### src/rtl/vga_sync_decoder.sv
// VGA sync receiver: rebuilds pixel column/row from active-low syncs,
// checks sync spacing against the expected raster and reports lock.
module vga_sync_decoder #(
   parameter int HTOTAL   = 800,
   parameter int VTOTAL   = 525,
   parameter int COLS     = 640,
   parameter int ROWS     = 480,
   parameter int HS_START = 656,
   parameter int VS_START = 490
) (
   input  logic       clk,
   input  logic       rst,
   input  logic       pix_ce,
   input  logic       vga_hs_l,
   input  logic       vga_vs_l,
   output logic [9:0] vga_col,
   output logic [8:0] vga_row,
   output logic       vga_display,
   output logic       locked,
   output logic       frame_start,
   output logic [7:0] err_cnt
);

   typedef enum logic [1:0] {
      S_SEARCH = 2'd0,
      S_ALIGN  = 2'd1,
      S_LOCKED = 2'd2
   } state_t;

   localparam logic [9:0]  LP_H_LAST  = 10'(HTOTAL - 1);
   localparam logic [9:0]  LP_V_LAST  = 10'(VTOTAL - 1);
   localparam logic [9:0]  LP_COLS    = 10'(COLS);
   localparam logic [9:0]  LP_ROWS    = 10'(ROWS);
   localparam logic [9:0]  LP_HS      = 10'(HS_START);
   localparam logic [9:0]  LP_VS      = 10'(VS_START);
   localparam logic [10:0] LP_TO_LAST = 11'(2 * HTOTAL - 1);

   function automatic logic [7:0] sat_inc8(input logic [7:0] v);
      sat_inc8 = (v == 8'hFF) ? v : v + 8'd1;
   endfunction

   state_t      r_state;
   state_t      w_state_n;
   logic        r_hs_q;
   logic        r_vs_q;
   logic [9:0]  r_col;
   logic [9:0]  r_row;
   logic [10:0] r_to_cnt;
   logic        r_frame_err;
   logic        r_locked;
   logic        r_display;
   logic        r_frame_start;
   logic [7:0]  r_err_cnt;

   logic        w_hs_fall;
   logic        w_vs_fall;
   logic        w_col_wrap;
   logic [9:0]  w_col_n;
   logic [9:0]  w_row_n;
   logic        w_h_bad;
   logic        w_v_bad;
   logic [9:0]  w_col_d;
   logic [9:0]  w_row_d;
   logic        w_hs_d;
   logic        w_vs_d;
   logic        w_timeout;
   logic [10:0] w_to_cnt_d;
   logic        w_frame_err_d;
   logic        w_err_inc;
   logic        w_locked_n;

   // Edge detection, raster prediction and realignment datapath
   always_comb begin
      w_hs_fall  = pix_ce & r_hs_q & ~vga_hs_l;
      w_vs_fall  = pix_ce & r_vs_q & ~vga_vs_l;
      w_hs_d     = pix_ce ? vga_hs_l : r_hs_q;
      w_vs_d     = pix_ce ? vga_vs_l : r_vs_q;
      w_col_wrap = (r_col == LP_H_LAST);
      w_col_n    = w_col_wrap ? 10'd0 : r_col + 10'd1;
      if (w_col_wrap) begin
         w_row_n = (r_row == LP_V_LAST) ? 10'd0 : r_row + 10'd1;
      end else begin
         w_row_n = r_row;
      end
      w_h_bad = w_hs_fall & (w_col_n != LP_HS);
      w_v_bad = w_vs_fall & (w_row_n != LP_VS);

      if (!pix_ce) begin
         w_col_d = r_col;
         w_row_d = r_row;
      end else begin
         w_col_d = w_hs_fall ? LP_HS : w_col_n;
         w_row_d = w_vs_fall ? LP_VS : w_row_n;
      end

      // A missing hsync for two whole lines means the source is gone
      w_timeout = pix_ce & ~w_hs_fall & (r_to_cnt == LP_TO_LAST);
      if (!pix_ce) begin
         w_to_cnt_d = r_to_cnt;
      end else if (w_hs_fall || w_timeout) begin
         w_to_cnt_d = 11'd0;
      end else begin
         w_to_cnt_d = r_to_cnt + 11'd1;
      end

      // The ALIGN check reads the old flag; the clear takes effect afterwards
      if (w_vs_fall) begin
         w_frame_err_d = 1'b0;
      end else if (w_h_bad) begin
         w_frame_err_d = 1'b1;
      end else begin
         w_frame_err_d = r_frame_err;
      end
   end

   // Lock state machine: next state and loss-of-lock event
   always_comb begin
      w_state_n = r_state;
      w_err_inc = 1'b0;
      case (r_state)
         S_SEARCH: begin
            if (w_vs_fall) begin
               w_state_n = S_ALIGN;
            end else begin
               w_state_n = S_SEARCH;
            end
         end
         S_ALIGN: begin
            if (w_timeout) begin
               w_state_n = S_SEARCH;
            end else if (w_vs_fall && !w_v_bad && !r_frame_err && !w_h_bad) begin
               w_state_n = S_LOCKED;
            end else begin
               w_state_n = S_ALIGN;
            end
         end
         S_LOCKED: begin
            if (w_h_bad || w_v_bad || w_timeout) begin
               w_state_n = S_SEARCH;
               w_err_inc = 1'b1;
            end else begin
               w_state_n = S_LOCKED;
            end
         end
         default: begin
            w_state_n = S_SEARCH;
         end
      endcase
      w_locked_n = (w_state_n == S_LOCKED);
   end

   // State, counters and registered outputs
   always_ff @(posedge clk or posedge rst) begin
      if (rst) begin
         r_state       <= S_SEARCH;
         r_hs_q        <= 1'b0;
         r_vs_q        <= 1'b0;
         r_col         <= 10'd0;
         r_row         <= 10'd0;
         r_to_cnt      <= 11'd0;
         r_frame_err   <= 1'b0;
         r_locked      <= 1'b0;
         r_display     <= 1'b0;
         r_frame_start <= 1'b0;
         r_err_cnt     <= 8'd0;
      end else begin
         r_state       <= w_state_n;
         r_hs_q        <= w_hs_d;
         r_vs_q        <= w_vs_d;
         r_col         <= w_col_d;
         r_row         <= w_row_d;
         r_to_cnt      <= w_to_cnt_d;
         r_frame_err   <= w_frame_err_d;
         r_locked      <= w_locked_n;
         r_display     <= w_locked_n & (w_col_d < LP_COLS) & (w_row_d < LP_ROWS);
         r_frame_start <= pix_ce & w_locked_n & (w_col_d == 10'd0) & (w_row_d == 10'd0);
         r_err_cnt     <= w_err_inc ? sat_inc8(r_err_cnt) : r_err_cnt;
      end
   end

   assign vga_col     = r_col;
   assign vga_row     = r_row[8:0];
   assign vga_display = r_display;
   assign locked      = r_locked;
   assign frame_start = r_frame_start;
   assign err_cnt     = r_err_cnt;

endmodule

### config.mk
export PLATFORM = ihp-sg13g2
export DESIGN_NAME = vga_sync_decoder
export DESIGN_NICKNAME = d
export VERILOG_FILES = /design/src/rtl/vga_sync_decoder.sv
export SDC_FILE = /design/constraint.sdc
export NUM_CORES = 1
export LEC_CHECK = 0
export BUFFER_PORTS_ARGS = -buffer_cell sg13g2_buf_2
export CAP_MARGIN = 20
export CORE_ASPECT_RATIO = 0.6
export CORE_UTILIZATION = 35
export CTS_BUF_LIST = sg13g2_buf_8
export CTS_CLUSTER_SIZE = 4
export DETAILED_ROUTE_END_ITERATION = 10
export SLEW_MARGIN = 20
export SYNTH_ARGS = -nofsm -noshare
export SYNTH_HDL_FRONTEND = slang
export SYNTH_SLANG_ARGS = --single-unit
export TNS_END_PERCENT = 30
### constraint.sdc
create_clock -name clk -period 3.3 [get_ports clk]
set_clock_uncertainty 0.05 [all_clocks]
set_input_delay 0.165 -clock clk [delete_from_list [all_inputs] [get_ports clk]]
set_output_delay 0.165 -clock clk [all_outputs]
set_load 0.02 [all_outputs]
### ihp-sg13g2_excerpts/config.mk
# Excerpt of ihp-sg13g2/config.mk
# A value set with ?= is a default, which the design's own settings replace.
export DONT_USE_CELLS += \
sg13g2_lgcp_1 \
sg13g2_sighold \
sg13g2_slgcp_1 \
sg13g2_dfrbp_2
export MIN_ROUTING_LAYER    ?= Metal2
export MAX_ROUTING_LAYER    ?= Metal5
### ihp-sg13g2_excerpts/tech.lef
# Excerpt of ihp-sg13g2/lef/sg13g2_tech.lef
LAYER Metal1
  TYPE ROUTING ;
  DIRECTION HORIZONTAL ;
  PITCH 0.42 ;
  WIDTH 0.16 ;
END Metal1
LAYER Metal2
  TYPE ROUTING ;
  DIRECTION VERTICAL ;
  PITCH 0.48 ;
  WIDTH 0.20 ;
END Metal2
LAYER Metal3
  TYPE ROUTING ;
  DIRECTION HORIZONTAL ;
  PITCH 0.42 ;
  WIDTH 0.20 ;
END Metal3
LAYER Metal4
  TYPE ROUTING ;
  DIRECTION VERTICAL ;
  PITCH 0.48 ;
  WIDTH 0.20 ;
END Metal4
LAYER Metal5
  TYPE ROUTING ;
  DIRECTION HORIZONTAL ;
  PITCH 0.42 ;
  WIDTH 0.20 ;
END Metal5
# Excerpt of ihp-sg13g2/lef/sg13g2_stdcell.lef
SITE CoreSite
  CLASS CORE ;
  SIZE 0.48 BY 3.78 ;
END CoreSite
### ihp-sg13g2_excerpts/setRC.tcl
# Excerpt of ihp-sg13g2/setRC.tcl
# Resistance in kohm and capacitance in pF, per um of wire. Final timing uses extracted values instead.
set_layer_rc -layer Metal2 -resistance 2.53519E-03 -capacitance 1.69121E-04
set_layer_rc -layer Metal3 -resistance 1.54329E-03 -capacitance 1.82832E-04
set_layer_rc -layer Metal4 -resistance 6.31424E-04 -capacitance 1.66454E-04
set_layer_rc -layer Metal5 -resistance 6.84051E-04 -capacitance 8.57431E-05
set_wire_rc -signal -resistance 2.07259E-03 -capacitance 1.73072E-04
set_wire_rc -clock -resistance 2.48603E-03 -capacitance 1.44812E-04
### ihp-sg13g2_excerpts/cells.lib
/* An excerpt, not the whole library; the values are those that the flow read. It holds, for a
   selection of cell families, the type with the most instances after synthesis of run 1. It also
   covers part of the worst setup path after synthesis of run 1. Delay tables are given for some
   arcs of that path, cut to the rows and columns near its slews and loads. Of an arc's conditions,
   only those that set its delay on the path are kept. The other tables are samples, cut to their
   first index points. Other cells, attributes and tables are omitted. */
/* ihp-sg13g2/lib/sg13g2_stdcell_typ_1p20V_25C.lib */
library (sg13g2_stdcell_typ_1p20V_25C) {
  delay_model : table_lookup;
  capacitive_load_unit (1,pf);
  leakage_power_unit : "1pW";
  time_unit : "1ns";
  voltage_unit : "1V";
  input_threshold_pct_fall : 50;
  input_threshold_pct_rise : 50;
  nom_temperature : 25;
  nom_voltage : 1.2;
  output_threshold_pct_fall : 50;
  output_threshold_pct_rise : 50;
  slew_lower_threshold_pct_fall : 20;
  slew_lower_threshold_pct_rise : 20;
  slew_upper_threshold_pct_fall : 80;
  slew_upper_threshold_pct_rise : 80;
  operating_conditions (sg13g2_stdcell_typ_1p20V_25C) {
    process : 1;
    temperature : 25;
    voltage : 1.2;
  }
  lu_table_template (TIMING_DELAY_7x7ds1) {
    variable_1 : input_net_transition;
    variable_2 : total_output_net_capacitance;
  }
  power_lut_template (passive_POWER_7x1ds1) {
    variable_1 : input_transition_time;
  }
  cell (sg13g2_buf_2) {
    area : 9.072;
    pin (X) {
      direction : "output";
      function : "A";
      timing () {
        related_pin : "A";
        timing_sense : positive_unate;
        timing_type : combinational;
        cell_fall (TIMING_DELAY_7x7ds1) {
          index_1 ("0.0186, 0.0966, 0.174");
          index_2 ("0.001, 0.0468, 0.078");
          values ( \
            "0.0610477, 0.122568, 0.157706", \
            "0.0973287, 0.160149, 0.195372", \
            "0.121182, 0.185907, 0.221283" \
          );
        }
      }
    }
    pin (A) {
      direction : "input";
      capacitance : 0.00261926;
      rise_capacitance : 0.002663;
      fall_capacitance : 0.00257552;
    }
  }
  cell (sg13g2_dfrbpq_1) {
    area : 48.9888;
    cell_leakage_power : 510.516;
    pin (Q) {
      direction : "output";
      function : "IQ";
      timing () {
        related_pin : "CLK";
        timing_sense : non_unate;
        timing_type : rising_edge;
        cell_rise (TIMING_DELAY_7x7ds1) {
          index_1 ("0.0186, 0.0966, 0.174");
          index_2 ("0.0234, 0.039");
          values ( \
            "0.221556, 0.264872", \
            "0.259702, 0.303134", \
            "0.28525, 0.328671" \
          );
        }
      }
    }
    pin (CLK) {
      direction : "input";
      capacitance : 0.00276968;
      rise_capacitance : 0.00296935;
      fall_capacitance : 0.00253673;
      internal_power () {
        rise_power (passive_POWER_7x1ds1) {
          index_1 ("0.0186, 0.0966, 0.174");
          values ( \
            "0.0110468, 0.0106605, 0.0106869" \
          );
        }
      }
    }
    pin (D) {
      direction : "input";
      capacitance : 0.00141962;
      rise_capacitance : 0.00140953;
      fall_capacitance : 0.00142972;
    }
    pin (RESET_B) {
      direction : "input";
      capacitance : 0.00508666;
      rise_capacitance : 0.00509659;
      fall_capacitance : 0.00507838;
    }
    ff (IQ,IQN) {
      clear : "RESET_B'";
      clocked_on : "CLK";
      next_state : "D";
    }
  }
  cell (sg13g2_mux2_1) {
    area : 18.144;
    pin (X) {
      direction : "output";
      function : "(!S*A0)+(S*A1)";
      timing () {
        related_pin : "S";
        timing_sense : negative_unate;
        timing_type : combinational;
        when : "(A0 * !A1)";
        cell_fall (TIMING_DELAY_7x7ds1) {
          index_1 ("0.0186, 0.0966, 0.174, 0.3294");
          index_2 ("0.001, 0.0234, 0.039");
          values ( \
            "0.138607, 0.204684, 0.240811", \
            "0.171992, 0.237997, 0.274246", \
            "0.193266, 0.259153, 0.295551", \
            "0.223782, 0.289763, 0.326061" \
          );
        }
      }
    }
    pin (A0) {
      direction : "input";
      capacitance : 0.00278055;
      rise_capacitance : 0.00282301;
      fall_capacitance : 0.00273808;
    }
    pin (A1) {
      direction : "input";
      capacitance : 0.00288461;
      rise_capacitance : 0.0029269;
      fall_capacitance : 0.00284232;
    }
    pin (S) {
      direction : "input";
      capacitance : 0.00505031;
      rise_capacitance : 0.00509659;
      fall_capacitance : 0.00500403;
    }
  }
  cell (sg13g2_nand2_1) {
    area : 7.2576;
    cell_leakage_power : 81.2456;
    pin (Y) {
      direction : "output";
      function : "!(A*B)";
    }
    pin (A) {
      direction : "input";
      capacitance : 0.00288593;
      rise_capacitance : 0.00292764;
      fall_capacitance : 0.00284422;
    }
    pin (B) {
      direction : "input";
      capacitance : 0.00297812;
      rise_capacitance : 0.00309603;
      fall_capacitance : 0.0028602;
    }
  }
  cell (sg13g2_nand3b_1) {
    area : 12.7008;
    pin (Y) {
      direction : "output";
      function : "!(!A_N*B*C)";
      timing () {
        related_pin : "C";
        timing_sense : negative_unate;
        timing_type : combinational;
        cell_fall (TIMING_DELAY_7x7ds1) {
          index_1 ("0.0186, 0.0966, 0.174");
          index_2 ("0.001, 0.0234");
          values ( \
            "0.0602347, 0.196311", \
            "0.0852217, 0.226951", \
            "0.10193, 0.253028" \
          );
        }
      }
    }
    pin (A_N) {
      direction : "input";
      capacitance : 0.00222256;
      rise_capacitance : 0.00225252;
      fall_capacitance : 0.00219259;
    }
    pin (B) {
      direction : "input";
      capacitance : 0.00297309;
      rise_capacitance : 0.00307879;
      fall_capacitance : 0.00286738;
    }
    pin (C) {
      direction : "input";
      capacitance : 0.00298984;
      rise_capacitance : 0.00311115;
      fall_capacitance : 0.00286853;
    }
  }
  cell (sg13g2_nor2_1) {
    area : 7.2576;
    cell_leakage_power : 82.9235;
    pin (Y) {
      direction : "output";
      function : "!(A+B)";
    }
    pin (A) {
      direction : "input";
      capacitance : 0.00304068;
      rise_capacitance : 0.00301218;
      fall_capacitance : 0.00306918;
    }
    pin (B) {
      direction : "input";
      capacitance : 0.00291906;
      rise_capacitance : 0.00299277;
      fall_capacitance : 0.00284534;
    }
  }
  cell (sg13g2_o21ai_1) {
    area : 9.072;
    pin (Y) {
      direction : "output";
      function : "!((A1+A2)*B1)";
      timing () {
        related_pin : "A1";
        timing_sense : negative_unate;
        timing_type : combinational;
        cell_rise (TIMING_DELAY_7x7ds1) {
          index_1 ("0.0966, 0.174");
          index_2 ("0.001, 0.0234");
          values ( \
            "0.0953483, 0.256032", \
            "0.113884, 0.283765" \
          );
        }
      }
    }
    pin (A1) {
      direction : "input";
      capacitance : 0.00337155;
      rise_capacitance : 0.00346418;
      fall_capacitance : 0.00327892;
    }
    pin (A2) {
      direction : "input";
      capacitance : 0.0033406;
      rise_capacitance : 0.00352754;
      fall_capacitance : 0.00315366;
    }
    pin (B1) {
      direction : "input";
      capacitance : 0.00320963;
      rise_capacitance : 0.00329962;
      fall_capacitance : 0.00311964;
    }
  }
}
# Yosys cells after proc, flatten, opt, wreduce, memory -nomap -nowiden
# Index checks and enable logic that the tools add are counted.
# W data, S select, Z words.
[word_totals]
regBits = 47
in_bits = 5
output_inout_bits = 30
[classes]
add_sub_neg = 4
magnitude_cmp = 2
n_eq_ne = 9
n_mux = 17
bitwise_logic = 17
n_reduce_logical = 14
[op_table]
columns = ["cell", "count"]
rows = [
  ["$mux W10", 7],
  ["$add A10 B1 Y10 const B", 2],
  ["$eq A10 B10 Y1 const B", 2],
  ["$logic_not A10 Y1", 2],
  ["$and A1 B1 Y1", 13],
  ["$add A11 B1 Y11 const B", 1],
  ["$eq A11 B11 Y1 const B", 1],
  ["$mux W11", 1],
  ["$lt A10 B10 Y1 const B", 1],
  ["$lt A10 B9 Y1 const B", 1],
  ["$ne A10 B10 Y1 const B", 1],
  ["$ne A10 B9 Y1 const B", 1],
  ["$add A8 B1 Y8 const B", 1],
  ["$eq A8 B8 Y1 const B", 1],
  ["$mux W2", 3],
  ["$pmux W2 S3", 1],
  ["$mux W1", 5],
  ["$eq A2 B2 Y1 const B", 2],
  ["$not A1 Y1", 4],
  ["$logic_and A1 B1 Y1", 3],
  ["$logic_not A1 Y1", 3],
  ["$logic_or A1 B1 Y1", 3],
  ["$eq A2 B1 Y1 const B", 1],
  ["$logic_not A2 Y1", 1],
  ["other kinds (2)", 2],
]

# Longest topological paths before layout
# Gate-level depths: netlist of run 1.
[depth]
ltp_word = 16
ltp_mapped = 9
depth_no_buf = 8

# Least setup slack after synthesis of run 1
# No wires, ideal clock.
[synth_path]
path_kind = "flip-flop to flip-flop"
startpoint = "reg r_col[2] (netlist: vga_col[2])"
endpoint = "reg r_err_cnt[6] (netlist: err_cnt[6])"
setup_time_ns = 0.122
arrival_time_ns = 1.368
path_slack_ns = 1.760
stages_incl_launch_ff = 9
n_path_buf = 1
cell_sequence = "dfrbpq_1 -> and4_1 -> nand2_2 -> o21ai_1 -> nand3b_1 -> and4_1 -> buf_2 -> nor3_1 -> mux2_1"
[synth_via]
elab_chain_len = 9
elab_cells_between_ends = 13
cone_classes = "add/sub (1); eq/ne (3); mux (4); bitwise (2); reduce/logical (3)"
[synth_lines]
columns = ["element", "line_no", "rtl"]
rows = [
  ["from (decl)", "46", "logic [9:0] r_col;"],
  ["from (signal assigned)", "170", "r_col <= w_col_d;"],
  ["$add A10 B1 Y10 / $eq A10 B10 Y1 (equally long branches)", "79, 78", ""],
  ["$mux W10, on equally long branches", "79, 80", ""],
  ["$ne A10 B10 Y1 / $ne A10 B9 Y1 (equally long branches)", "85, 86", ""],
  ["$and A1 B1 Y1, on equally long branches", "85, 86", ""],
  ["$logic_or A1 B1 Y1 * (2 in a row)", "138", "if (w_h_bad || w_v_bad || w_timeout) begin"],
  ["$mux W1 *", "138", ""],
  ["$mux W1 *", "120", "case (r_state)"],
  ["$reduce_and A2 Y1 (no source line) *", "-", ""],
  ["to (signal assigned)", "177", "r_err_cnt <= w_err_inc ? sat_inc8(r_err_cnt) : r_err_cnt;"],
  ["to (decl)", "53", "logic [7:0] r_err_cnt;"],
]
# Mark *: on every way between the ends. The rest lies on a longest branch, timed or not.
# A chain may end at the register's enable or synchronous reset.

# Worst setup path in the final report of run 1
[layout_path]
startpoint = "reg r_col[2] (netlist: vga_col[2])"
endpoint = "reg r_frame_start (netlist: frame_start)"
[layout_via]
elab_cells_between_ends = 29
cone_classes = "add/sub (1); eq/ne (4); mux (10); bitwise (5); reduce/logical (9)"
[layout_lines]
columns = ["element", "line_no", "rtl"]
rows = [
  ["$eq A10 B10 Y1", "78", "w_col_wrap = (r_col == LP_H_LAST);"],
  ["$mux W10", "80", "if (w_col_wrap) begin"],
  ["$mux W10", "93", "w_row_d = w_vs_fall ? LP_VS : w_row_n;"],
  ["$mux W10", "88", "if (!pix_ce) begin"],
  ["net w_row_d[8]", "63", "logic [9:0] w_row_d;"],
  ["$logic_not A10 Y1", "176", "r_frame_start <= pix_ce & w_locked_n & (w_col_d == 10'd0) & (w_row_d == 10'd0);"],
  ["$and A1 B1 Y1", "176", ""],
  ["to (signal assigned)", "176", ""],
  ["to (decl)", "52", "logic r_frame_start;"],
]
# The timed path passes the listed nets, and every way through them passes these cells.

# Cells and area after synthesis of run 1, for the excerpt's cell types
[synth_cell_usage]
columns = ["lib_cell", "count", "total_area_um2"]
rows = [
  ["dfrbpq_1", 46, 2253.5],
  ["nor2_1", 27, 196.0],
  ["nand2_1", 25, 181.4],
  ["o21ai_1", 22, 199.6],
  ["mux2_1", 5, 90.7],
  ["nand3b_1", 5, 63.5],
  ["buf_2", 3, 27.2],
  ["types not in the excerpt (27)", 183, 1846.9],
  ["all cells", 316, 4858.8],
]

# Worst setup path after synthesis of run 1, arc by arc
# No wires, ideal clock.
[synth_path_start]
path_kind = "flip-flop to flip-flop"
launch_clock_arrival_ns = 0.0000
[synth_path_arcs]
columns = ["lib_cell", "pins", "edge_in_out", "input_slew_ns", "output_load_pF", "cell_delay_ns", "out_arrival_ns"]
rows = [
  ["dfrbpq_1", "CLK -> Q", "rise -> rise", 0.0000, 0.0379, 0.2526, 0.2526],
  ["and4_1", "D -> X", "rise -> rise", 0.1611, 0.0126, 0.2283, 0.4809],
  ["nand2_2", "B -> Y", "rise -> fall", 0.0777, 0.0301, 0.1212, 0.6021],
  ["o21ai_1", "A1 -> Y", "fall -> rise", 0.1173, 0.0064, 0.1397, 0.7418],
  ["nand3b_1", "C -> Y", "rise -> fall", 0.1065, 0.0024, 0.0966, 0.8384],
  ["and4_1", "C -> X", "fall -> fall", 0.0657, 0.0026, 0.1005, 0.9389],
  ["buf_2", "A -> X", "fall -> fall", 0.0236, 0.0242, 0.0945, 1.0335],
  ["nor3_1", "A -> Y", "fall -> rise", 0.0494, 0.0080, 0.1488, 1.1822],
  ["mux2_1", "S -> X", "rise -> fall", 0.1416, 0.0014, 0.1856, 1.3678],
]
[synth_capture]
arrival_time_ns = 1.3678
t_required_ns = 3.1277
path_slack_ns = 1.7598

==> results of run 1 <==
## registers in the layout, indices dropped and copies added, names as in the netlist
| signal | cells |
|---|---|
| vga_col | 10 |
| err_cnt | 8 |
| r_state | 1 |
| locked | 1 |
| r_frame_err | 1 |
| vga_display | 1 |
| r_row | 10 |
| r_vs_q | 1 |
| r_hs_q | 1 |
| frame_start | 1 |
| r_to_cnt | 11 |
## placed cells by master (no fill, tap or decap), types with 6 or more instances in the layout
cell              n
sg13g2_and4_1     6
sg13g2_o21ai_1   22
sg13g2_nand2b_1  11
sg13g2_nor3_1    18
sg13g2_nor2b_1    6
sg13g2_nand2_1   25
sg13g2_and2_1     6
sg13g2_nor2_1    27
sg13g2_nor4_1    13
sg13g2_buf_8      9
sg13g2_buf_2     34
sg13g2_dfrbpq_1  46
sg13g2_a21oi_1   15
sg13g2_buf_1     17
sg13g2_inv_1     21
sg13g2_xor2_1    11
sg13g2_nand3_1   16
sg13g2_nand4_1   12
## layer usage
layer | track usage | routed length (µm)
Metal2 | 0.1193 | 4430
Metal3 | 0.1153 | 5295
Metal4 | 0 | 207
Metal5 | 0 | 82
## through the flow
stage,utilization,worst slack [ns],power (W),cells
after global placement,0.3898,1.415,0.001194,349
final,0.4067,1.419,0.001538,360
after CTS,0.4067,1.458,0.001546,360
after detailed placement,0.3898,1.477,0.001199,349
after global routing,0.4067,1.281,0.001605,360
after floorplan,-,1.760,0.001098,316
## cells by family (layout without fill, tap and decap cells)
logic type / count (synthesis) / after routing / synth area share
xor+xnor: 13 / 13 / 0.03884
buf+inv: 38 / 82 / 0.05452
compound gates: 50 / 50 / 0.1038
flops: 46 / 46 / 0.4638
simple gates: 164 / 164 / 0.3204
mux: 5 / 5 / 0.01867
## report_power, final
part	internal [W]	switching (W)	total, W
Combinational	0.000101	0.000156	0.000257
Sequential	0.000868	0.0000683	0.000936
Clock	0.000202	0.000143	0.000345
## area by class of cell
| class | instances | area (µm²) | area share |
|---|---|---|---|
| clock buffer | 9 | 212.3 | 0.03958 |
| clock inverter | 2 | 10.89 | 0.002030 |
| inverter | 20 | 114.3 | 0.02131 |
| multi-input combinational | 232 | 2341 | 0.4364 |
| sequential | 46 | 2253 | 0.4202 |
| timing repair buffer | 51 | 431.8 | 0.08051 |
## synthesized netlist by cell type (all sizes together)
cell type  instances  area [µm²]
nand2             27       203.2
a221oi             5       72.58
nand2b            12       114.3
nor4              15       185.1
or2                6       58.06
nand3             16       145.2
nor2              29       217.7
and4               6       87.09
xnor2              2       29.03
and3               3       38.10
inv               20       114.3
or4                2       29.03
buf               18       150.6
nor3              18       163.3
mux2               5       90.72
dfrbpq            46        2253
nand4             12       130.6
a21oi             15       136.1
xor2              11       159.7
nor2b              7       67.13
o21ai             22       199.6
a21o               5       63.50
and2               6       54.43
a22oi              3       32.55
nand3b             5       63.50
## worst paths after layout
check                            from           to  slack (ns)  cells after the start
max in group asynchronous         rst   err_cnt[6]        2.27                      5
hold reg to reg                locked   r_state[0]        0.23                      1
min in group asynchronous         rst     r_row[4]        0.19                      2
setup reg to reg           vga_col[2]  frame_start        1.42                      7
setup / recovery           vga_col[2]  frame_start        1.42                      7
hold / removal               vga_hs_l       r_hs_q        0.16                      2
## critical path, cell delays in order (launching register included)
cell and delay, ns:
sg13g2_dfrbpq_1 0.24, sg13g2_nand4_1 0.31, sg13g2_nor2_2 0.23, sg13g2_nand2_2 0.18, sg13g2_nor4_1 0.22, sg13g2_a221oi_1 0.16, sg13g2_nand3b_1 0.20, sg13g2_nor4_2 0.15
==> flow_metrics.env, run 1 <==
export IMPL_setup_tns_final_ns=0
export IMPL_power_per_cell_area_nw_per_um2=286.8
export IMPL_fillerInstances=837
export IMPL_max_slew_worst_pin_slew_ns=0.3484
export IMPL_yosysSeqAreaShare=0.4638
export IMPL_critical_path_arrival_ns=1.87
export IMPL_crit_path_max_fanout=7
export IMPL_critical_path_start_end_classification="flip-flop to flip-flop"
export IMPL_cts_tree="done"
export IMPL_post_route_cells_drive_above_1_share=0.1500
export IMPL_fanout_violations=0
export IMPL_postCtsSetupRepairBufs=0
export IMPL_clock_latency_ns=0.18
export IMPL_insertedDiodeCount=0
export IMPL_relSlewSlack=0.8610
export IMPL_cts_buffers_inserted=9
export IMPL_rows=23
export IMPL_area_growth_pct=10.38
export IMPL_taps=0
export IMPL_clk_tree_root_cell="sg13g2_buf_8"
export IMPL_routabilityCongestion=0.5088
export IMPL_cts_path_max_buffers=2
export IMPL_finalSetupViolCount=0
export IMPL_die_w_um=187.1
export IMPL_port_buffers=34
export IMPL_overall_routed_net_length_um=10020
export IMPL_cts_resized_gates=0
export IMPL_nets=365
export IMPL_global_route_overflow_total=0
export IMPL_vias_after_detailed_routing=2432
export IMPL_critical_path_startpoint_type="flip-flop"
export IMPL_drt_first_iter_violations=192
export IMPL_grt_pass1_vias=2525
export IMPL_grt_setup_unrepaired="false"
export IMPL_clock_sink_count=46
export IMPL_grt_pass1_wl_um=15620
export IMPL_achievable_frequency_mhz=531.6
export IMPL_clk_pin_slew_ns=0.03
export IMPL_design_die_area_um2=23630
export IMPL_mappedNetlistNets=321
export IMPL_placeableCoreArea_um2=13190
export IMPL_syn_avg_cell_area_um2=15.38
export IMPL_ys_warn_count=1
export IMPL_grt_start_max_net_pins=9
export IMPL_initial_core_util=0.3685
export IMPL_synthDistinctLibCells=34
export IMPL_grt_usage=0.05877
export IMPL_critical_path_required_ns=3.29
export IMPL_floorplan_io_pins=35
export IMPL_synth_seq_cells=46
export IMPL_placed_cell_area_um2=5140
export IMPL_layout_cell_area_non_filler_um2=5363
export IMPL_number_of_detailed_routing_iterations_run_before_antenna_repair=4
export IMPL_hpwl_detailed_um=7762
export IMPL_syn_area_um2=4859
export IMPL_leakagePower_nw=508.4
export IMPL_average_detailed_routed_wire_length_per_instance_um=27.82
export IMPL_floorplan_die_height_um=126.3
export IMPL_layout_min_cycle_time_ns=1.881
export IMPL_ratio_of_final_minimum_period_to_clock_period=0.5700
export IMPL_final_antenna_net_count=0
export IMPL_viasPerCell=6.756
export IMPL_synthCells=316
export IMPL_run_status="completed"
export IMPL_number_of_antenna_violations_at_the_first_check_in_global_routing=0
export IMPL_htree_num_levels=3
export IMPL_critical_path_endpoint_type="flip-flop"
export IMPL_ir_drop_worst_case_vdd_mv=3.877
export IMPL_drcViolationCount=0
export IMPL_finalHoldViolCount=0
export IMPL_hold_crit_path_type="input port to flip-flop"
export IMPL_hold_worst_slack_ns=0.1579
export IMPL_cap_viol_max_count=0
export IMPL_slew_violations=0
export IMPL_holdBufCountCts=0
Power figures use the tool's default switching activity.
==> run 2, diff against run 1 <==
==> constraint.sdc (replaced) <==
create_clock -name clk -period 1.65 [get_ports clk]
set_clock_uncertainty 0.05 [all_clocks]
set_input_delay 0.0825 -clock clk [delete_from_list [all_inputs] [get_ports clk]]
set_output_delay 0.0825 -clock clk [all_outputs]
set_load 0.02 [all_outputs]
==> run 2 against run 1 <==
Against the previous run:
- critical path depth is the same
- clock power grew 100%
- count of clock-buffer cells in the layout is the same
- cell count grew 9.4%
- via count grew 4.6%
- sequential power grew 98%
- global-route usage grew 0.17 points
- flip-flop and latch count is the same
- die area is the same
- sequential share of layout area shrank 2.3 points
- power grew 100%
- utilization grew 2.4 points
==> flow_metrics.env, run 2 (synthesis gave the netlist of run 1 again) <==
export IMPL_run_status="completed"
export IMPL_post_route_cells_drive_above_1_share=0.1726
export IMPL_die_w_um=187.1
export IMPL_max_slew_worst_pin_slew_ns=0.3094
export IMPL_finalSetupViolCount=0
export IMPL_layout_cells_non_filler=394
export IMPL_port_buffers=34
export IMPL_design_die_area_um2=23630
export IMPL_mostFrequentLayoutCells="sg13g2_buf_1, sg13g2_dfrbpq_1, sg13g2_buf_2"
export IMPL_whs_path_depth=2
export IMPL_hold_crit_path_type="input port to flip-flop"
export IMPL_initial_core_util=0.3685
export IMPL_grt_pass1_vias=2649
export IMPL_fillerInstances=816
export IMPL_taps=0
export IMPL_routabilityCongestion=0.5120
export IMPL_grt_start_max_net_pins=9
export IMPL_power_per_cell_area_nw_per_um2=552.4
export IMPL_rows=23
export IMPL_cap_viol_max_count=0
export IMPL_ir_drop_worst_case_vdd_mv=6.870
export IMPL_number_of_antenna_violations_at_the_first_check_in_global_routing=0
export IMPL_clock_latency_ns=0.17
export IMPL_largest_register_ffs=11
export IMPL_achievable_frequency_mhz=635.0
export IMPL_regToRegSetupSlack_ns=0.08
export IMPL_leakagePower_nw=493.1
export IMPL_clk_pin_slew_ns=0.03
export IMPL_finalHoldViolCount=0
export IMPL_critical_path_arrival_ns=1.58
export IMPL_critical_path_startpoint_type="flip-flop"
export IMPL_placed_cell_area_um2=5354
export IMPL_drt_first_iter_violations=195
export IMPL_critical_path_reg2reg_endpoint="err_cnt[6]"
export IMPL_drcViolationCount=0
export IMPL_slew_violations=0
export IMPL_timing_rr_start="vga_col[3]"
export IMPL_hpwl_detailed_um=8254
export IMPL_crit_path_max_fanout=7
export IMPL_layout_min_cycle_time_ns=1.575
export IMPL_insertedDiodeCount=0
export IMPL_overall_routed_net_length_um=10620
export IMPL_placed_cells_incl_taps=378
export IMPL_cts_tree="done"
export IMPL_cts_path_max_buffers=2
export IMPL_placeableCoreArea_um2=13190
export IMPL_critical_path_endpoint_type="flip-flop"
export IMPL_ratio_of_final_minimum_period_to_clock_period=0.9544
export IMPL_number_of_detailed_routing_iterations_run_before_antenna_repair=4
export IMPL_largest_register="r_to_cnt"
export IMPL_vias_after_detailed_routing=2545
export IMPL_critical_path_required_ns=1.65
export IMPL_r2r_worst_path_cells=7
export IMPL_htree_num_levels=3
export IMPL_relSlewSlack=0.8766
export IMPL_average_detailed_routed_wire_length_per_instance_um=26.96
export IMPL_grt_pass1_wl_um=16370
export IMPL_clock_sink_count=46
export IMPL_area_growth_pct=16.84
export IMPL_whs_endpoint="r_vs_q"
export IMPL_layout_cell_area_non_filler_um2=5677
export IMPL_global_route_overflow_total=0
export IMPL_holdBufCountCts=0
export IMPL_critical_path_start_end_classification="flip-flop to flip-flop"
export IMPL_grt_usage=0.06045
export IMPL_cts_buffers_inserted=9
export IMPL_nets=399
export IMPL_floorplan_io_pins=35
export IMPL_fanout_violations=0
export IMPL_clk_tree_root_cell="sg13g2_buf_8"
export IMPL_viasPerCell=6.459
export IMPL_hold_path_startpoint="vga_vs_l"
export IMPL_layout_commonest_cell="sg13g2_buf_1"
export IMPL_floorplan_die_height_um=126.3
export IMPL_final_antenna_net_count=0
-- run 2: worst max-delay path by stage --
| stage | start | to | slack, ns | cells after the start |
|---|---|---|---|---|
| floorplan | vga_col[2] | err_cnt[6] | 0.11 | 8 |
| global placement | r_row[2] | vga_display | 0.05 | 7 |
| detailed placement | vga_col[3] | err_cnt[2] | 0.04 | 8 |
| CTS | vga_col[3] | frame_start | 0.03 | 8 |
| global route | vga_col[3] | err_cnt[1] | -0.008 | 8 |
| finish | vga_col[3] | err_cnt[6] | 0.08 | 7 |
-- run 2: area by class of cell --
class,count,area [µm²],share of cell area
clock buffer,9,212.3,0.03739
clock inverter,2,10.89,0.001918
inverter,20,114.3,0.02013
multi-input combinational,232,2391,0.4212
sequential,46,2257,0.3976
timing repair buffer,85,691.3,0.1218
-- run 2: routing by layer --
layer   global-route usage  vias up  wire length (µm)
Metal5            0.001516        -               136
Metal4                   0       10               309
Metal3              0.1187       77              5592
Metal2              0.1206     1157              4583
Metal1                   -     1301                 -
-- run 2: worst max-delay path, stage by stage, from the launching register on --
cell and delay [ns]:
sg13g2_dfrbpq_2 0.21, sg13g2_and4_2 0.22, sg13g2_nand2_2 0.15, sg13g2_o21ai_1 0.17, sg13g2_nand3b_1 0.12, sg13g2_and4_2 0.15, sg13g2_nor3_1 0.18, sg13g2_mux2_1 0.20
-- run 2: per-stage QoR --
step / TNS, ns / util / setup slack [ns] / hold slack (ns) / power, W
after floorplan: 0 / - / 0.1098 / 0.1617 / 0.002197
after global placement: 0 / 0.4060 / 0.05473 / 0.2307 / 0.002428
after detailed placement: 0 / 0.4060 / 0.03948 / 0.2345 / 0.002440
after CTS: 0 / 0.4230 / 0.03159 / 0.06698 / 0.003126
after global routing: -0.01388 / 0.4305 / -0.008061 / 0.06674 / 0.003267
final: 0 / 0.4305 / 0.07531 / 0.07870 / 0.003136
-- run 2: repair_timing --
action                     4_1_cts  5_1_grt
setup endpoints to repair        0        9
hold endpoints to repair         0        0
gates resized for setup          0       12
setup buffers                    0        5
-- run 2: power by group --
group          switching, W  internal [W]
logic              0.000365      0.000235
registers          0.000109       0.00174
clock network      0.000284      0.000404
total              0.000758       0.00238
==> run 3, diff against run 2 <==
--- a/config.mk
+++ b/config.mk
@@ -10,8 +10,10 @@
 export CORE_ASPECT_RATIO = 0.6
 export CORE_UTILIZATION = 35
 export CTS_BUF_LIST = sg13g2_buf_8
+export CTS_CLUSTER_DIAMETER = 60
 export CTS_CLUSTER_SIZE = 4
 export DETAILED_ROUTE_END_ITERATION = 10
+export SETUP_SLACK_MARGIN = 0.3
 export SLEW_MARGIN = 20
 export SYNTH_ARGS = -nofsm -noshare
 export SYNTH_HDL_FRONTEND = slang
==> run 3 against run 2 <==
Against the previous run:
- worst hold slack got worse by 0.019 ns
- global-route usage rose by 0.35 points
- non-clock buffer count rose by 24
- setup slack improved by 0.028 ns
- critical path type unchanged
- critical endpoint is now frame_start
==> flow_metrics.env, run 3 (synthesis gave the netlist of run 1 again) <==
export IMPL_run_status="completed"
export IMPL_nets=423
export IMPL_power_share_clock=0.221
export IMPL_mostFrequentLayoutCells="sg13g2_buf_1, sg13g2_buf_2, sg13g2_dfrbpq_1"
export IMPL_timing_rr_start="r_row[1]"
export IMPL_layout_min_cycle_time_ns=1.547
export IMPL_critical_path_start_end_classification="flip-flop to flip-flop"
export IMPL_grt_setup_unrepaired="true"
export IMPL_post_route_cells_drive_above_1_share=0.2057
export IMPL_number_of_detailed_routing_iterations_run_before_antenna_repair=4
export IMPL_achievable_frequency_mhz=646.6
export IMPL_design_power_total_w=0.003207
export IMPL_critical_path_arrival_ns=1.53
export IMPL_grt_start_max_net_pins=9
export IMPL_worst_path_dominant_cell_family="simple AND/OR/NAND/NOR gates"
export IMPL_relSlewSlack=0.8847
export IMPL_area_growth_pct=22.93
export IMPL_switching_share=0.2447
export IMPL_worst_path_most_repeated_cell="sg13g2_or4_1"
export IMPL_hold_path_startpoint="vga_hs_l"
export IMPL_crit_path_max_fanout=4
export IMPL_metal3RoutedLength_um=5712
export IMPL_die_w_um=187.1
export IMPL_cp_buffers_inverters=1
export IMPL_timing_critical_path_cells="or4_1 > or4_1 > buf_1 > a21o_1 > a221oi_1 > nand3b_1 > nor4_2"
export IMPL_layout_commonest_cell="sg13g2_buf_1"
export IMPL_setup_slack_ns=0.1035
export IMPL_fanout_violations=0
export IMPL_routabilityCongestion=0.5126
export IMPL_clk_pin_slew_ns=0.03
export IMPL_finalSetupViolCount=0
export IMPL_design_die_area_um2=23630
export IMPL_critical_path_reg2reg_endpoint="frame_start"
export IMPL_largest_register="r_to_cnt"
export IMPL_initial_core_util=0.3685
export IMPL_drt_first_iter_violations=208
export IMPL_timing_critical_path_slowest_cell_delay_ns=0.24
export IMPL_cts_buffers_inserted=9
export IMPL_dp_slack_ns=0.01780
export IMPL_max_slew_worst_pin_slew_ns=0.2892
export IMPL_hold_crit_path_type="input port to flip-flop"
export IMPL_htree_num_levels=3
export IMPL_power_internal_w=0.002422
export IMPL_largest_register_ffs=11
export IMPL_grt_pass1_wl_um=17160
export IMPL_global_route_overflow_total=0
export IMPL_number_of_antenna_violations_at_the_first_check_in_global_routing=0
export IMPL_critical_path_startpoint_type="flip-flop"
export IMPL_drcViolationCount=0
export IMPL_insertedDiodeCount=0
export IMPL_taps=0
export IMPL_whs_endpoint="r_hs_q"
export IMPL_final_antenna_net_count=0
export IMPL_setup_tns_final_ns=0
export IMPL_post_route_util=0.4529
export IMPL_routedLengthmetal2_um=4894
export IMPL_net_switching_power_w=0.0007847
export IMPL_whs_path_depth=2
export IMPL_cap_viol_max_count=0
export IMPL_leakagePower_nw=476.5
export IMPL_port_buffers=34
export IMPL_sequential_cell_fraction_of_total_power=0.587
export IMPL_hpwl_detailed_um=8095
export IMPL_floorplan_die_height_um=126.3
export IMPL_holdBufCountCts=0
export IMPL_clock_latency_ns=0.18
export IMPL_vias_after_detailed_routing=2630
export IMPL_regToRegSetupSlack_ns=0.10
export IMPL_cts_tree="done"
export IMPL_average_detailed_routed_wire_length_per_instance_um=25.99
export IMPL_clock_sink_count=46
export IMPL_rows=23
export IMPL_ir_drop_worst_case_vdd_mv=4.592
export IMPL_overall_routed_net_length_um=10990
export IMPL_r2r_worst_path_cells=7
export IMPL_placed_cell_area_um2=5362
export IMPL_layout_cell_area_non_filler_um2=5973
export IMPL_slew_violations=0
export IMPL_critical_path_endpoint_type="flip-flop"
export IMPL_grt_pass1_vias=2722
export IMPL_finalHoldViolCount=0
export IMPL_placeableCoreArea_um2=13190
export IMPL_cts_path_max_buffers=2
export IMPL_power_per_cell_area_nw_per_um2=536.9
export IMPL_clk_tree_root_cell="sg13g2_buf_8"
export IMPL_floorplan_io_pins=35
export IMPL_grt_usage=0.06398
export IMPL_critical_path_required_ns=1.63
export IMPL_viasPerCell=6.217
export IMPL_cpMaxStageDelayCell="sg13g2_or4_1"
export IMPL_power_combinational_fraction=0.192
export IMPL_ratio_of_final_minimum_period_to_clock_period=0.9373
export IMPL_wl_metal4_um=385
[run 3: changes by cell type in the layout (fill, tap and decap cells not counted), moves of 3 or more]
cell / before / now
sg13g2_nor4_1: 10 / 6
sg13g2_nor3_2: 1 / 4
sg13g2_inv_1: 21 / 26
sg13g2_nor4_2: 5 / 9
sg13g2_dfrbpq_2: 2 / 11
sg13g2_nor3_1: 17 / 14
sg13g2_buf_1: 47 / 67
sg13g2_buf_2: 37 / 40
sg13g2_dfrbpq_1: 44 / 35
[run 3: worst max path at each step]
stage          slack (ns)          end  depth (start not counted)       start
6_report             0.10  frame_start                          7    r_row[1]
3_3_place_gp         0.05  vga_display                          8  vga_col[0]
4_1_cts              0.15  frame_start                          7    r_row[1]
3_5_place_dp         0.02  vga_display                          8  vga_col[0]
5_1_grt             0.004   vga_col[7]                         13  vga_col[0]
2_1_floorplan        0.22  frame_start                          8    r_row[0]
[run 3: layout make-up]
class                   instances  area, µm²
fillers                       803       7214
multi-input cells             232       2457
flip-flops and latches         46       2273
repair buffers                109      878.2
clock buffers                   9      212.3
inverters                      20      114.3
clock inverters                 7      38.10
[run 3: power groups by stage]
stage | Combinational [W] | Clock, W | Sequential (W)
after floorplan | 0.000277 | 0 | 0.00194
after global placement | 0.000532 | 0 | 0.00189
after detailed placement | 0.000532 | 0 | 0.00190
after CTS | 0.000549 | 0.000724 | 0.00189
after global routing | 0.000686 | 0.000773 | 0.00191
final | 0.000614 | 0.000709 | 0.00188
[run 3: through the flow]
stage	hold WS [ns]	std cells
global route	0.05459	423
finish	0.05964	423
global placement	0.2289	373
CTS	0.05081	410
detailed placement	0.2334	373
floorplan	0.1617	316
[run 3: routing by layer]
metal | global-route usage | part of all wire
Metal5 | 0 | 0
Metal2 | 0.1309 | 0.45
Metal3 | 0.1237 | 0.52
Metal4 | 0.001332 | 0.035
[run 3: repair_timing]
action                                  4_1_cts  5_1_grt
endpoints found under the setup margin       14       28
pin swaps                                    13        2
resized for setup                            12        5
setup buffers                                21       13
